===== config.mk =====
export PLATFORM = ihp-sg13g2
export DESIGN_NAME = turnos_control
export DESIGN_NICKNAME = d
export VERILOG_FILES = /design/src/rtl/turnos_control.sv
export SDC_FILE = /design/constraint.sdc
export NUM_CORES = 1
export LEC_CHECK = 0
export BUFFER_PORTS_ARGS = -buffer_cell sg13g2_buf_4
export CORE_MARGIN = 35
export CORE_UTILIZATION = 54
export DETAILED_ROUTE_END_ITERATION = 8
export PLACE_DENSITY_LB_ADDON = 0.05
export SLEW_MARGIN = 20
export SYNTH_ARGS = -nofsm -noshare
export SYNTH_HDL_FRONTEND = slang
export SYNTH_SLANG_ARGS = --single-unit

===== constraint.sdc =====
create_clock -name clk -period 1.3 [get_ports clk]
set_input_delay 0.13 -clock clk [delete_from_list [all_inputs] [get_ports clk]]
set_output_delay 0.13 -clock clk [all_outputs]
set_load 0.01 [all_outputs]

===== src/rtl/turnos_control.sv =====
// Battleship turn sequencer: gates ship placement, alternates player/CPU shots through a
// valid/done handshake with the board logic, and counts hits per side to declare a winner.
module turnos_control #(
   parameter int unsigned TURN_CYCLES = 8,
   parameter int unsigned SHIP_CELLS  = 15
) (
   input  logic       clk,
   input  logic       rst_n,
   input  logic       start,
   input  logic       end_move_barcos,
   output logic       en_put_barcos,
   input  logic       player_fire,
   input  logic [2:0] player_x,
   input  logic [2:0] player_y,
   output logic       cpu_req,
   input  logic       cpu_valid,
   input  logic [2:0] cpu_x,
   input  logic [2:0] cpu_y,
   output logic       shot_valid,
   output logic [2:0] shot_x,
   output logic [2:0] shot_y,
   output logic       shot_target,
   input  logic       shot_done,
   input  logic       shot_hit,
   output logic [3:0] hits_player,
   output logic [3:0] hits_cpu,
   output logic       turn,
   output logic       turn_timeout,
   output logic       game_over,
   output logic       winner
);

   localparam int unsigned   TW         = (TURN_CYCLES > 1) ? $clog2(TURN_CYCLES) : 1;
   localparam logic [TW-1:0] TIMER_LAST = TW'(TURN_CYCLES - 1);
   localparam logic [3:0]    HIT_WIN    = 4'(SHIP_CELLS);

   typedef enum logic [2:0] {
      StIdle,
      StPlace,
      StPlayerTurn,
      StPlayerShot,
      StCpuTurn,
      StCpuShot,
      StGameOver
   } state_e;

   state_e        state_q;
   logic [TW-1:0] timer_q;
   logic          player_ok;
   logic          cpu_ok;
   logic [3:0]    hits_player_inc;
   logic [3:0]    hits_cpu_inc;

   // Only the 5x5 corner of the 3-bit coordinate space is a real board cell.
   assign player_ok       = player_fire && (player_x <= 3'd4) && (player_y <= 3'd4);
   assign cpu_ok          = cpu_valid && (cpu_x <= 3'd4) && (cpu_y <= 3'd4);
   assign hits_player_inc = hits_player + 4'd1;
   assign hits_cpu_inc    = hits_cpu + 4'd1;

   always_ff @(posedge clk or negedge rst_n) begin
      if (!rst_n) begin
         state_q       <= StIdle;
         timer_q       <= '0;
         en_put_barcos <= 1'b0;
         cpu_req       <= 1'b0;
         shot_valid    <= 1'b0;
         shot_x        <= 3'd0;
         shot_y        <= 3'd0;
         shot_target   <= 1'b0;
         hits_player   <= 4'd0;
         hits_cpu      <= 4'd0;
         turn          <= 1'b0;
         turn_timeout  <= 1'b0;
         game_over     <= 1'b0;
         winner        <= 1'b0;
      end else begin
         turn_timeout <= 1'b0;
         case (state_q)
            StIdle, StGameOver: begin
               if (start) begin
                  state_q       <= StPlace;
                  en_put_barcos <= 1'b1;
                  hits_player   <= 4'd0;
                  hits_cpu      <= 4'd0;
                  turn          <= 1'b0;
                  game_over     <= 1'b0;
                  winner        <= 1'b0;
               end
            end
            StPlace: begin
               if (end_move_barcos) begin
                  state_q       <= StPlayerTurn;
                  en_put_barcos <= 1'b0;
                  turn          <= 1'b0;
                  timer_q       <= '0;
               end
            end
            StPlayerTurn: begin
               // A valid fire on the expiry cycle takes priority over the forfeit.
               if (player_ok) begin
                  state_q     <= StPlayerShot;
                  shot_valid  <= 1'b1;
                  shot_x      <= player_x;
                  shot_y      <= player_y;
                  shot_target <= 1'b0;
               end else if (timer_q == TIMER_LAST) begin
                  state_q      <= StCpuTurn;
                  cpu_req      <= 1'b1;
                  turn         <= 1'b1;
                  turn_timeout <= 1'b1;
               end else begin
                  timer_q <= timer_q + 1'b1;
               end
            end
            StPlayerShot: begin
               if (shot_done) begin
                  shot_valid <= 1'b0;
                  if (shot_hit) hits_player <= hits_player_inc;
                  if (shot_hit && (hits_player_inc == HIT_WIN)) begin
                     state_q   <= StGameOver;
                     game_over <= 1'b1;
                     winner    <= 1'b0;
                  end else begin
                     state_q <= StCpuTurn;
                     cpu_req <= 1'b1;
                     turn    <= 1'b1;
                  end
               end
            end
            StCpuTurn: begin
               if (cpu_ok) begin
                  state_q     <= StCpuShot;
                  cpu_req     <= 1'b0;
                  shot_valid  <= 1'b1;
                  shot_x      <= cpu_x;
                  shot_y      <= cpu_y;
                  shot_target <= 1'b1;
               end
            end
            StCpuShot: begin
               if (shot_done) begin
                  shot_valid <= 1'b0;
                  if (shot_hit) hits_cpu <= hits_cpu_inc;
                  if (shot_hit && (hits_cpu_inc == HIT_WIN)) begin
                     state_q   <= StGameOver;
                     game_over <= 1'b1;
                     winner    <= 1'b1;
                  end else begin
                     state_q <= StPlayerTurn;
                     turn    <= 1'b0;
                     timer_q <= '0;
                  end
               end
            end
            default: state_q <= StIdle;
         endcase
      end
   end

endmodule

==> metrics.txt, run 1 <==
# TYPE chip_impl_metric gauge
chip_impl_metric{name="drv_fanout",unit=""} 0
chip_impl_metric{name="maximum_number_of_pins_on_one_net_before_global_route_repair",unit=""} 9
chip_impl_metric{name="die-width",unit="um"} 142
chip_impl_metric{name="drt.antenna.violating_nets",unit=""} 0
chip_impl_info{name="critPathLaunchType",value="flip-flop"} 1
chip_impl_metric{name="synth.ff_latch_count",unit=""} 28
chip_impl_info{name="critical_path_type",value="flip-flop to flip-flop"} 1
chip_impl_metric{name="number_of_global_route_vias_before_repair",unit=""} 1419
chip_impl_metric{name="dieArea",unit="um2"} 20200
chip_impl_metric{name="vias",unit=""} 1357
chip_impl_metric{name="worst-path-max-fanout",unit=""} 6
chip_impl_info{name="endpoint_class_of_the_critical_path",value="flip-flop"} 1
chip_impl_info{name="cts_root_buf",value="buf_4"} 1
chip_impl_info{name="layout.cells.most_common_list",value="buf_4 (46), dfrbpq_1 (28), mux2_1 (17), o21ai_1 (14), buf_1 (12)"} 1
chip_impl_metric{name="grt_overflow_total",unit=""} 0
chip_impl_metric{name="top_level_ports",unit=""} 42
chip_impl_info{name="reg2reg_from",value="state_q[0]$_DFFE_PN0P_"} 1
chip_impl_metric{name="wl_per_cell",unit="um"} 29.3
chip_impl_metric{name="cts-buffers-inserted",unit=""} 5
chip_impl_metric{name="total_of_buffers_placed_on_input_and_output_ports",unit=""} 41
chip_impl_metric{name="hold_viol",unit=""} 0
chip_impl_info{name="grt_setup_unrepaired",value="no"} 1
chip_impl_metric{name="p_int",unit="mW"} 2.38
chip_impl_metric{name="switching_power",unit="mW"} 0.910
chip_impl_metric{name="metal4WireLength",unit="um"} 168
chip_impl_metric{name="drt_pass1_iterations",unit=""} 4
chip_impl_metric{name="clock_latency",unit="ns"} 0.20
chip_impl_metric{name="initial_core_util",unit=""} 0.576
chip_impl_metric{name="rows",unit=""} 18
chip_impl_metric{name="final-instance-count-excl-fill",unit=""} 218
chip_impl_metric{name="final-setup-viol-count",unit=""} 0
chip_impl_info{name="layout.cells.most_common",value="buf_4"} 1
chip_impl_metric{name="skew",unit="ns"} 0.0108
chip_impl_metric{name="p_leak",unit="nW"} 112
chip_impl_metric{name="drt_iter0_drc",unit=""} 30
chip_impl_metric{name="worst_hold_slack",unit="ns"} 0.143
chip_impl_metric{name="dr_wl_metal3",unit="um"} 2650
chip_impl_metric{name="vdd_drop_max",unit="uV"} 17900
chip_impl_metric{name="postSynthNetCount",unit=""} 184
chip_impl_metric{name="max_cap_violations",unit=""} 0
chip_impl_metric{name="wire_length_of_the_first_global_routing_pass",unit="um"} 9660
chip_impl_metric{name="timing_worst_slew_pin_value",unit="ns"} 0.230
chip_impl_metric{name="fillCellCount",unit=""} 222
chip_impl_metric{name="gp_routability_congestion",unit=""} 0.512
chip_impl_metric{name="worst_slew_margin_rel",unit=""} 0.908
chip_impl_metric{name="die-height",unit="um"} 142
chip_impl_metric{name="post_cts_hold_buffer_count",unit=""} 0
chip_impl_metric{name="netlist_instances",unit=""} 164
chip_impl_metric{name="post-route-drc-count",unit=""} 0
chip_impl_metric{name="tritoncts_sink_count",unit=""} 28
chip_impl_metric{name="ctsResizeCount",unit=""} 0
chip_impl_info{name="netlist_top_cells_area",value="dfrbpq_1 (49%), mux2_1 (11%), o21ai_1 (4.5%)"} 1
chip_impl_metric{name="initial_antenna_violation_count",unit=""} 0
chip_impl_info{name="netlist.top_cell.by_area",value="dfrbpq_1"} 1
chip_impl_metric{name="core",unit="um2"} 4900
chip_impl_metric{name="detail_route.wirelength",unit="um"} 6380
chip_impl_metric{name="syn-mean-instance-area",unit="um2"} 17.2
chip_impl_metric{name="post_route_cells_drive_above_1_share",unit=""} 0.243
chip_impl_metric{name="flow.area_growth_from_synthesis",unit="%"} 24.9
chip_impl_metric{name="syn_warnings",unit=""} 1
chip_impl_metric{name="fin_crit",unit="ns"} 1.20
chip_impl_metric{name="cts.repair_timing.setup_buffer_count",unit=""} 0
chip_impl_metric{name="dp.final_hpwl",unit="um"} 5300
chip_impl_metric{name="clock_tree.htree_level_count",unit=""} 2
chip_impl_info{name="min-delay-path-class",value="input pin to async pin"} 1
chip_impl_metric{name="sw_frac_of_total",unit=""} 0.277
chip_impl_metric{name="seq_area",unit="um2"} 1370
chip_impl_info{name="run_status",value="finished clean"} 1
chip_impl_metric{name="clkTransAtPathRegs",unit="ns"} 0.06
chip_impl_metric{name="seq_area_frac_synth",unit=""} 0.486
chip_impl_metric{name="cts-root-to-sink-buffers",unit=""} 2
chip_impl_metric{name="crit_arrival",unit="ns"} 1.28
chip_impl_metric{name="netlist-cell-type-count",unit=""} 29
chip_impl_metric{name="power_frac_clock",unit=""} 0.098
chip_impl_metric{name="multi_input_comb_area",unit="um2"} 1330
chip_impl_metric{name="max_freq",unit="MHz"} 830
chip_impl_info{name="cp-startpoint",value="state_q[0]$_DFFE_PN0P_"} 1
chip_impl_metric{name="final.period_utilization",unit=""} 0.926
chip_impl_metric{name="post_synth_instance_area",unit="um2"} 2820
chip_impl_metric{name="antenna_cells",unit=""} 0
chip_impl_metric{name="power-per-cell-area",unit="nW/um2"} 934
chip_impl_metric{name="power.sequential.fraction",unit=""} 0.539
chip_impl_metric{name="route.layer.metal2.wl",unit="um"} 3560
chip_impl_metric{name="globalRouteTotalUtil",unit=""} 0.0440
chip_impl_metric{name="crit_required",unit="ns"} 1.37
chip_impl_metric{name="routed_via_density",unit=""} 6.22
chip_impl_info{name="cts_tree",value="built"} 1
chip_impl_metric{name="well_tap_count",unit=""} 0
chip_impl_metric{name="power_frac_comb",unit=""} 0.363
chip_impl_metric{name="finish.net_count",unit=""} 240
chip_impl_metric{name="timing.final.max_slew_violations",unit=""} 0
chip_impl_metric{name="dpl.cell_count",unit=""} 213
chip_impl_metric{name="netlist.area_leader.share",unit=""} 0.486
chip_impl_metric{name="tns",unit="ns"} 0
==> logic make-up (layout without fill, tap and decap cells) <==
group / Yosys count / count (layout) / share of synthesized area
AO/OA/AOI/OAI: 30 / 30 / 0.109
multiplexers: 17 / 17 / 0.109
XOR/XNOR: 6 / 6 / 0.0309
buffers and inverters: 15 / 69 / 0.0450
AND/OR/NAND/NOR: 68 / 68 / 0.219
flip-flops: 28 / 28 / 0.486
==> sequential cells by signal, indices dropped and copies added, names as in the netlist <==
| name | count |
|---|---|
| cpu_req | 1 |
| en_put_barcos | 1 |
| game_over | 1 |
| hits_cpu | 4 |
| hits_player | 4 |
| shot_target | 1 |
| shot_valid | 1 |
| shot_x | 3 |
| shot_y | 3 |
| state_q | 3 |
| timer_q | 3 |
| turn | 1 |
| turn_timeout | 1 |
| winner | 1 |
==> critical path, stage by stage, from the launching register on <==
cell and delay (ns):
dfrbpq_1 0.26, buf_2 0.15, and2_1 0.13, and3_1 0.20, nand4_1 0.15, xor2_1 0.12
nor2_1 0.06
==> layer usage <==
| metal | GRT usage | part of all wire | up-vias |
|---|---|---|---|
| Metal4 | 0 | 0.026 | 0 |
| Metal3 | 0.0679 | 0.42 | 36 |
| Metal2 | 0.113 | 0.56 | 617 |
| Metal5 | 0 | 0 | - |
| Metal1 | - | - | 704 |
==> power groups by stage <==
stage	combinational [mW]	clock, mW	sequential, mW
6_report	1.19	0.322	1.77
5_1_grt	1.31	0.360	1.80
4_1_cts	1.20	0.331	1.77
3_5_place_dp	1.19	0	1.79
3_3_place_gp	1.17	0	1.78
2_1_floorplan	0.721	0	1.76
==> synthesized netlist by cell type (all sizes together) <==
cell type and number:
a22oi 1, a21oi 7, xor2 6, and2 4
and4 2, nand2 11, nor2 13, a21o 6
nand3b 2, a221oi 2, nand3 10, dfrbpq 28
or2 2, inv 9, and3 2, o21ai 14
nor4 1, nand4 3, buf 6, nor3 8
mux2 17, nor2b 6, nand2b 4
==> path summary, 6_finish.rpt <==
| kind | end | slack (ns) | cells after the start |
|---|---|---|---|
| max in group asynchronous | shot_valid$_DFFE_PN0P_ | 0.86 | 2 |
| hold reg to reg | cpu_req$_DFFE_PN0P_ | 0.30 | 2 |
| setup reg to reg | hits_player[3]$_DFFE_PN0P_ | 0.1 | 6 |
| hold / removal | turn_timeout$_DFF_PN0_ | 0.14 | 1 |
| setup / recovery | hits_player[3]$_DFFE_PN0P_ | 0.1 | 6 |
| min in group clk | game_over$_DFFE_PN0P_ | 0.19 | 4 |
==> cell type report <==
| cell class | count | share of cell area |
|---|---|---|
| inverters | 9 | 0.0139 |
| clock buffers | 5 | 0.0206 |
| flip-flops and latches | 28 | 0.389 |
| multi-input cells | 121 | 0.377 |
| repair buffers | 55 | 0.199 |
==> per-stage QoR <==
| step | util | power (mW) | instance area, um2 | setup WS, ns |
|---|---|---|---|---|
| after CTS | 0.717 | 3.31 | 3510 | 0.105 |
| after detailed placement | 0.703 | 2.98 | 3440 | 0.118 |
| after global routing | 0.719 | 3.47 | 3520 | 0.00631 |
| after floorplan | - | 2.48 | 2820 | 0.248 |
| final | 0.719 | 3.29 | 3520 | 0.0956 |
| after global placement | 0.703 | 2.94 | 3440 | 0.131 |
Power figures use the tool's default switching activity.
==> inputs of run 2 (changes only) <==
--- a/config.mk
+++ b/config.mk
@@ -6,8 +6,11 @@
 export NUM_CORES = 1
 export LEC_CHECK = 0
 export BUFFER_PORTS_ARGS = -buffer_cell sg13g2_buf_4
+export CELL_PAD_IN_SITES_DETAIL_PLACEMENT = 2
+export CELL_PAD_IN_SITES_GLOBAL_PLACEMENT = 2
+export CORE_ASPECT_RATIO = 1.4
 export CORE_MARGIN = 35
-export CORE_UTILIZATION = 54
+export CORE_UTILIZATION = 35
 export DETAILED_ROUTE_END_ITERATION = 8
 export PLACE_DENSITY_LB_ADDON = 0.05
 export SLEW_MARGIN = 20
==> metrics.txt, run 2 (same netlist as run 1, synthesis figures left out) <==
# TYPE chip_impl_metric gauge
chip_impl_metric{name="initial_antenna_violation_count",unit=""} 0
chip_impl_info{name="cts_root_buf",value="buf_4"} 1
chip_impl_metric{name="drv_fanout",unit=""} 0
chip_impl_metric{name="vias",unit=""} 1386
chip_impl_info{name="endpoint_class_of_the_critical_path",value="flip-flop"} 1
chip_impl_metric{name="post_route_cells_drive_above_1_share",unit=""} 0.267
chip_impl_info{name="path_common_cell",value="buf_2"} 1
chip_impl_info{name="critical_path_type",value="flip-flop to flip-flop"} 1
chip_impl_metric{name="rows",unit=""} 27
chip_impl_metric{name="globalRouteTotalUtil",unit=""} 0.0412
chip_impl_metric{name="hold_viol",unit=""} 0
chip_impl_metric{name="clock_tree.htree_level_count",unit=""} 2
chip_impl_info{name="min-delay-path-class",value="input pin to async pin"} 1
chip_impl_metric{name="total_of_buffers_placed_on_input_and_output_ports",unit=""} 41
chip_impl_metric{name="finalWorstSetupSlack",unit="ns"} 0.101
chip_impl_info{name="top_regs",value="hits_cpu: 4 flops, hits_player: 4 flops"} 1
chip_impl_metric{name="drt_iter0_drc",unit=""} 56
chip_impl_metric{name="initial_core_util",unit=""} 0.367
chip_impl_info{name="cpLargestDelayFamily",value="compound AO/OA/AOI/OAI gates"} 1
chip_impl_metric{name="final-instance-count-excl-fill",unit=""} 221
chip_impl_metric{name="flow.area_growth_from_synthesis",unit="%"} 26.0
chip_impl_metric{name="die-width",unit="um"} 146
chip_impl_metric{name="worst_hold_slack",unit="ns"} 0.134
chip_impl_metric{name="critPathBufInv",unit=""} 2
chip_impl_metric{name="fillCellCount",unit=""} 528
chip_impl_metric{name="p_leak",unit="nW"} 270
chip_impl_metric{name="final-setup-viol-count",unit=""} 0
chip_impl_metric{name="well_tap_count",unit=""} 0
chip_impl_metric{name="timing_worst_slew_pin_value",unit="ns"} 0.257
chip_impl_info{name="layout.cells.most_common_list",value="buf_4 (46), dfrbpq_1 (27), mux2_1 (17), o21ai_1 (14)"} 1
chip_impl_info{name="critical_path.cell_chain",value="buf_2, nand2b_1, nor2_2, a221oi_1, buf_2, a21o_1, nand4_1"} 1
chip_impl_metric{name="max_cap_violations",unit=""} 0
chip_impl_info{name="critical_path.slowest_cell",value="dfrbpq_2"} 1
chip_impl_metric{name="maximum_number_of_pins_on_one_net_before_global_route_repair",unit=""} 9
chip_impl_metric{name="power",unit="mW"} 3.38
chip_impl_metric{name="final.period_utilization",unit=""} 0.922
chip_impl_info{name="layout.cells.most_common",value="buf_4"} 1
chip_impl_metric{name="antenna_cells",unit=""} 0
chip_impl_metric{name="dieArea",unit="um2"} 25700
chip_impl_metric{name="gp_routability_congestion",unit=""} 0.522
chip_impl_metric{name="wl_per_cell",unit="um"} 35.2
chip_impl_metric{name="finish.net_count",unit=""} 243
chip_impl_info{name="grt_setup_unrepaired",value="no"} 1
chip_impl_metric{name="utilization",unit=""} 0.462
chip_impl_metric{name="fin_crit",unit="ns"} 1.20
chip_impl_metric{name="preCtsSetupSlack",unit="ns"} 0.0773
chip_impl_metric{name="crit_arrival",unit="ns"} 1.26
chip_impl_metric{name="cts-root-to-sink-buffers",unit=""} 2
chip_impl_metric{name="clock_latency",unit="ns"} 0.20
chip_impl_metric{name="routed_via_density",unit=""} 6.27
chip_impl_metric{name="grt_overflow_total",unit=""} 0
chip_impl_metric{name="tns",unit="ns"} 0
chip_impl_metric{name="placedInstanceArea",unit="um2"} 3470
chip_impl_metric{name="post-route-drc-count",unit=""} 0
chip_impl_metric{name="timing.final.max_slew_violations",unit=""} 0
chip_impl_metric{name="vdd_drop_max",unit="uV"} 5350
chip_impl_metric{name="die-height",unit="um"} 176
chip_impl_metric{name="finalInstanceArea",unit="um2"} 3550
chip_impl_metric{name="wire_length_of_the_first_global_routing_pass",unit="um"} 11500
chip_impl_metric{name="core",unit="um2"} 7690
chip_impl_metric{name="worst_slew_margin_rel",unit=""} 0.897
chip_impl_metric{name="number_of_global_route_vias_before_repair",unit=""} 1501
chip_impl_metric{name="worst-path-max-fanout",unit=""} 7
chip_impl_info{name="cts_tree",value="built"} 1
chip_impl_metric{name="crit_required",unit="ns"} 1.36
chip_impl_metric{name="multi_input_comb_area",unit="um2"} 1330
chip_impl_metric{name="tritoncts_sink_count",unit=""} 28
chip_impl_metric{name="dpl.cell_count",unit=""} 216
chip_impl_metric{name="critical-path-max-stage-delay",unit="ns"} 0.22
chip_impl_metric{name="max_freq",unit="MHz"} 834
chip_impl_metric{name="power-per-cell-area",unit="nW/um2"} 952
chip_impl_info{name="run_status",value="finished clean"} 1
chip_impl_metric{name="drt.antenna.violating_nets",unit=""} 0
chip_impl_info{name="critPathLaunchType",value="flip-flop"} 1
chip_impl_metric{name="skew",unit="ns"} 0.00743
chip_impl_metric{name="cts-buffers-inserted",unit=""} 5
chip_impl_metric{name="seq_area",unit="um2"} 1370
chip_impl_metric{name="dp.final_hpwl",unit="um"} 6560
chip_impl_metric{name="detail_route.wirelength",unit="um"} 7770
chip_impl_metric{name="top_level_ports",unit=""} 42
chip_impl_metric{name="clkTransAtPathRegs",unit="ns"} 0.05
chip_impl_metric{name="drt_pass1_iterations",unit=""} 4
[run 2: cell types whose count changed in the layout (fill, tap and decap cells not counted), sizes merged]
cell,previous run,this run
buf,60,63
[run 2: power breakdown]
part / internal, mW / switching (mW) / total [mW]
clock: 0.143 / 0.197 / 0.340
sequential: 1.59 / 0.162 / 1.76
combinational: 0.670 / 0.616 / 1.29
total: 2.41 / 0.975 / 3.38
[run 2: cell type report]
| cell class | instances | area share |
|---|---|---|
| inverters | 9 | 0.0138 |
| clock buffers | 5 | 0.0204 |
| flip-flops and latches | 28 | 0.387 |
| multi-input cells | 121 | 0.374 |
| repair buffers | 58 | 0.205 |
[run 2: timing repair]
action / in CTS / in global routing
setup endpoints to repair: 0 / 6
setup buffers: 0 / 0
hold buffers: 0 / 0
gates resized for setup: 0 / 6
endpoints found under the hold margin: 0 / 0
[run 2: routing by layer]
layer   wire (um)  global-route usage
Metal5          0                   0
Metal4        142                   0
Metal3       2900              0.0551
Metal2       4740               0.116
[run 2: final timing paths]
check                                       start                         to  slack [ns]  depth (start not counted)
min in group clk                  end_move_barcos  en_put_barcos$_DFFE_PN0P_        0.21                          3
hold reg to reg            timer_q[2]$_DFFE_PN0P_     turn_timeout$_DFF_PN0_        0.31                          1
hold / removal                              rst_n  en_put_barcos$_DFFE_PN0P_        0.13                          1
max in group asynchronous                   rst_n     shot_valid$_DFFE_PN0P_        0.85                          2
setup reg to reg           state_q[1]$_DFFE_PN0P_           turn$_DFFE_PN0P_        0.10                          7
setup / recovery           state_q[1]$_DFFE_PN0P_           turn$_DFFE_PN0P_        0.10                          7
==> inputs of run 3 (changes only) <==
--- a/config.mk
+++ b/config.mk
@@ -9,7 +9,7 @@
 export CELL_PAD_IN_SITES_DETAIL_PLACEMENT = 2
 export CELL_PAD_IN_SITES_GLOBAL_PLACEMENT = 2
 export CORE_ASPECT_RATIO = 1.4
-export CORE_MARGIN = 35
+export CORE_MARGIN = 24
 export CORE_UTILIZATION = 35
 export DETAILED_ROUTE_END_ITERATION = 8
 export PLACE_DENSITY_LB_ADDON = 0.05
==> metrics.txt, run 3 (same netlist as run 1, synthesis figures left out) <==
# TYPE chip_impl_metric gauge
chip_impl_metric{name="well_tap_count",unit=""} 0
chip_impl_info{name="critical_path.cell_chain",value="buf_1, inv_1, nor4_1, a221oi_1, buf_2, buf_1, a21oi_1, a21o_1"} 1
chip_impl_metric{name="fillCellCount",unit=""} 526
chip_impl_metric{name="p_leak",unit="nW"} 273
chip_impl_metric{name="grt_overflow_total",unit=""} 0
chip_impl_metric{name="post-route-drc-count",unit=""} 0
chip_impl_metric{name="initial_core_util",unit=""} 0.364
chip_impl_info{name="top_regs",value="hits_cpu: 4 flops, hits_player: 4 flops"} 1
chip_impl_metric{name="clock_tree.htree_level_count",unit=""} 2
chip_impl_metric{name="flow.area_growth_from_synthesis",unit="%"} 26.5
chip_impl_metric{name="vdd_drop_max",unit="uV"} 5050
chip_impl_metric{name="die-height",unit="um"} 154
chip_impl_metric{name="die-width",unit="um"} 124
chip_impl_metric{name="final-setup-viol-count",unit=""} 0
chip_impl_metric{name="core",unit="um2"} 7740
chip_impl_info{name="critical_path.slowest_cell",value="dfrbpq_1"} 1
chip_impl_info{name="min-delay-path-class",value="input pin to async pin"} 1
chip_impl_metric{name="detail_route.wirelength",unit="um"} 7220
chip_impl_info{name="run_status",value="finished clean"} 1
chip_impl_metric{name="top_level_ports",unit=""} 42
chip_impl_metric{name="skew",unit="ns"} 0.00724
chip_impl_metric{name="antenna_cells",unit=""} 0
chip_impl_info{name="layout.cells.most_common",value="buf_4"} 1
chip_impl_metric{name="finalInstanceArea",unit="um2"} 3570
chip_impl_metric{name="worst_hold_slack",unit="ns"} 0.146
chip_impl_metric{name="placedInstanceArea",unit="um2"} 3470
chip_impl_metric{name="worst_r2r_path_depth",unit=""} 8
chip_impl_metric{name="tritoncts_sink_count",unit=""} 28
chip_impl_metric{name="crit_arrival",unit="ns"} 1.28
chip_impl_metric{name="drt_iter0_drc",unit=""} 64
chip_impl_metric{name="max_cap_violations",unit=""} 0
chip_impl_metric{name="worst_slew_margin_rel",unit=""} 0.893
chip_impl_metric{name="critical-path-max-stage-delay",unit="ns"} 0.19
chip_impl_metric{name="finish.net_count",unit=""} 245
chip_impl_metric{name="globalRouteTotalUtil",unit=""} 0.0530
chip_impl_metric{name="crit_required",unit="ns"} 1.39
chip_impl_metric{name="vias",unit=""} 1386
chip_impl_metric{name="seq_area",unit="um2"} 1370
chip_impl_metric{name="dieArea",unit="um2"} 19100
chip_impl_metric{name="drt_pass1_iterations",unit=""} 4
chip_impl_metric{name="power-per-cell-area",unit="nW/um2"} 943
chip_impl_metric{name="rows",unit=""} 27
chip_impl_metric{name="worst-path-max-fanout",unit=""} 7
chip_impl_metric{name="post_cts_hold_buffer_count",unit=""} 0
chip_impl_metric{name="wire_length_of_the_first_global_routing_pass",unit="um"} 11000
chip_impl_metric{name="total_of_buffers_placed_on_input_and_output_ports",unit=""} 41
chip_impl_metric{name="clock_latency",unit="ns"} 0.20
chip_impl_info{name="maxUsedRoutingLayer",value="Metal4"} 1
chip_impl_metric{name="fin_crit",unit="ns"} 1.20
chip_impl_metric{name="power",unit="mW"} 3.36
chip_impl_info{name="grt_setup_unrepaired",value="no"} 1
chip_impl_metric{name="gp_routability_congestion",unit=""} 0.537
chip_impl_metric{name="wl_per_cell",unit="um"} 32.4
chip_impl_metric{name="maximum_number_of_pins_on_one_net_before_global_route_repair",unit=""} 9
chip_impl_metric{name="finalWorstSetupSlack",unit="ns"} 0.102
chip_impl_metric{name="preCtsSetupSlack",unit="ns"} -0.0117
chip_impl_info{name="endpoint_of_the_most_critical_register_to_register_path",value="timer_q[1]$_DFFE_PN0P_"} 1
chip_impl_info{name="path_common_cell",value="buf_1"} 1
chip_impl_metric{name="clkTransAtPathRegs",unit="ns"} 0.05
chip_impl_info{name="critical_path_type",value="flip-flop to flip-flop"} 1
chip_impl_metric{name="dp.final_hpwl",unit="um"} 6050
chip_impl_metric{name="reg2reg_setup_slack",unit="ns"} 0.10
chip_impl_metric{name="dr_wl_metal3",unit="um"} 2780
chip_impl_metric{name="number_of_global_route_vias_before_repair",unit=""} 1521
chip_impl_info{name="endpoint_class_of_the_critical_path",value="flip-flop"} 1
chip_impl_info{name="reg2reg_from",value="state_q[0]$_DFFE_PN0P_"} 1
chip_impl_metric{name="final.period_utilization",unit=""} 0.922
chip_impl_metric{name="timing_worst_slew_pin_value",unit="ns"} 0.269
chip_impl_metric{name="timing.final.max_slew_violations",unit=""} 0
chip_impl_metric{name="cts-buffers-inserted",unit=""} 5
chip_impl_info{name="layout.cells.most_common_list",value="buf_4 (46), dfrbpq_1 (27), mux2_1 (17), buf_1 (16), o21ai_1 (14)"} 1
chip_impl_metric{name="multi_input_comb_area",unit="um2"} 1330
chip_impl_metric{name="drt.antenna.violating_nets",unit=""} 0
chip_impl_metric{name="routed_via_density",unit=""} 6.22
chip_impl_metric{name="cts-root-to-sink-buffers",unit=""} 2
chip_impl_metric{name="drv_fanout",unit=""} 0
chip_impl_info{name="cts_root_buf",value="buf_4"} 1
chip_impl_info{name="cts_tree",value="built"} 1
chip_impl_metric{name="hold_viol",unit=""} 0
chip_impl_metric{name="metal4WireLength",unit="um"} 61
chip_impl_metric{name="post_route_cells_drive_above_1_share",unit=""} 0.260
chip_impl_info{name="critPathLaunchType",value="flip-flop"} 1
chip_impl_metric{name="initial_antenna_violation_count",unit=""} 0
chip_impl_metric{name="max_freq",unit="MHz"} 835
chip_impl_metric{name="route.layer.metal2.wl",unit="um"} 4380
==> run 3: changes by cell type in the layout (fill, tap and decap cells not counted), sizes merged <==
cell and change:
buf +2
==> run 3: how the worst max path moves through the flow <==
stage / from / end / slack, ns / cells past startpoint
2_1_floorplan: state_q[1]$_DFFE_PN0P_ / shot_x[0]$_DFFE_PN0P_ / 0.25 / 6
3_3_place_gp: state_q[1]$_DFFE_PN0P_ / hits_player[3]$_DFFE_PN0P_ / 0.02 / 6
3_5_place_dp: state_q[1]$_DFFE_PN0P_ / hits_player[3]$_DFFE_PN0P_ / -0.01 / 6
4_1_cts: state_q[1]$_DFFE_PN0P_ / hits_player[3]$_DFFE_PN0P_ / 0.01 / 6
5_1_grt: state_q[0]$_DFFE_PN0P_ / timer_q[1]$_DFFE_PN0P_ / 0.002 / 8
6_report: state_q[0]$_DFFE_PN0P_ / timer_q[1]$_DFFE_PN0P_ / 0.10 / 8
==> run 3: area by class of cell <==
class                   instances  area share
flip-flops and latches         28       0.385
clock buffers                   5      0.0203
multi-input cells             121       0.374
repair buffers                 60       0.207
inverters                       9      0.0137
==> run 3: per-stage QoR <==
step | TNS [ns] | utilization | instances
finish | 0 | 0.461 | 223
global placement | 0 | 0.448 | 217
CTS | 0 | 0.458 | 222
detailed placement | -0.0117 | 0.448 | 217
global route | 0 | 0.461 | 223
floorplan | 0 | - | 164
==> run 3: power breakdown <==
group / switching [mW] / internal [mW] / total, mW
sequential: 0.182 / 1.59 / 1.78
combinational: 0.589 / 0.673 / 1.26
clock: 0.182 / 0.143 / 0.325
total: 0.953 / 2.41 / 3.36
==> run 3: worst max-delay path, delay by kind of cell, from the launching register on <==
family          cells  cell delay (ns)
buf+inv             4             0.49
flops               1             0.19
simple gates        1             0.18
compound gates      3             0.22
==> run 3: routing by layer <==
metal,GRT usage,vias to the layer above
Metal1,-,712
Metal2,0.153,657
Metal3,0.0697,17
Metal4,0,0
Metal5,0,-
==> run 3: repair_timing <==
action                     in CTS  in global routing
pin swaps                       0                  1
setup endpoints to repair       1                  6
resized for setup               1                  5
setup buffers                   0                  1
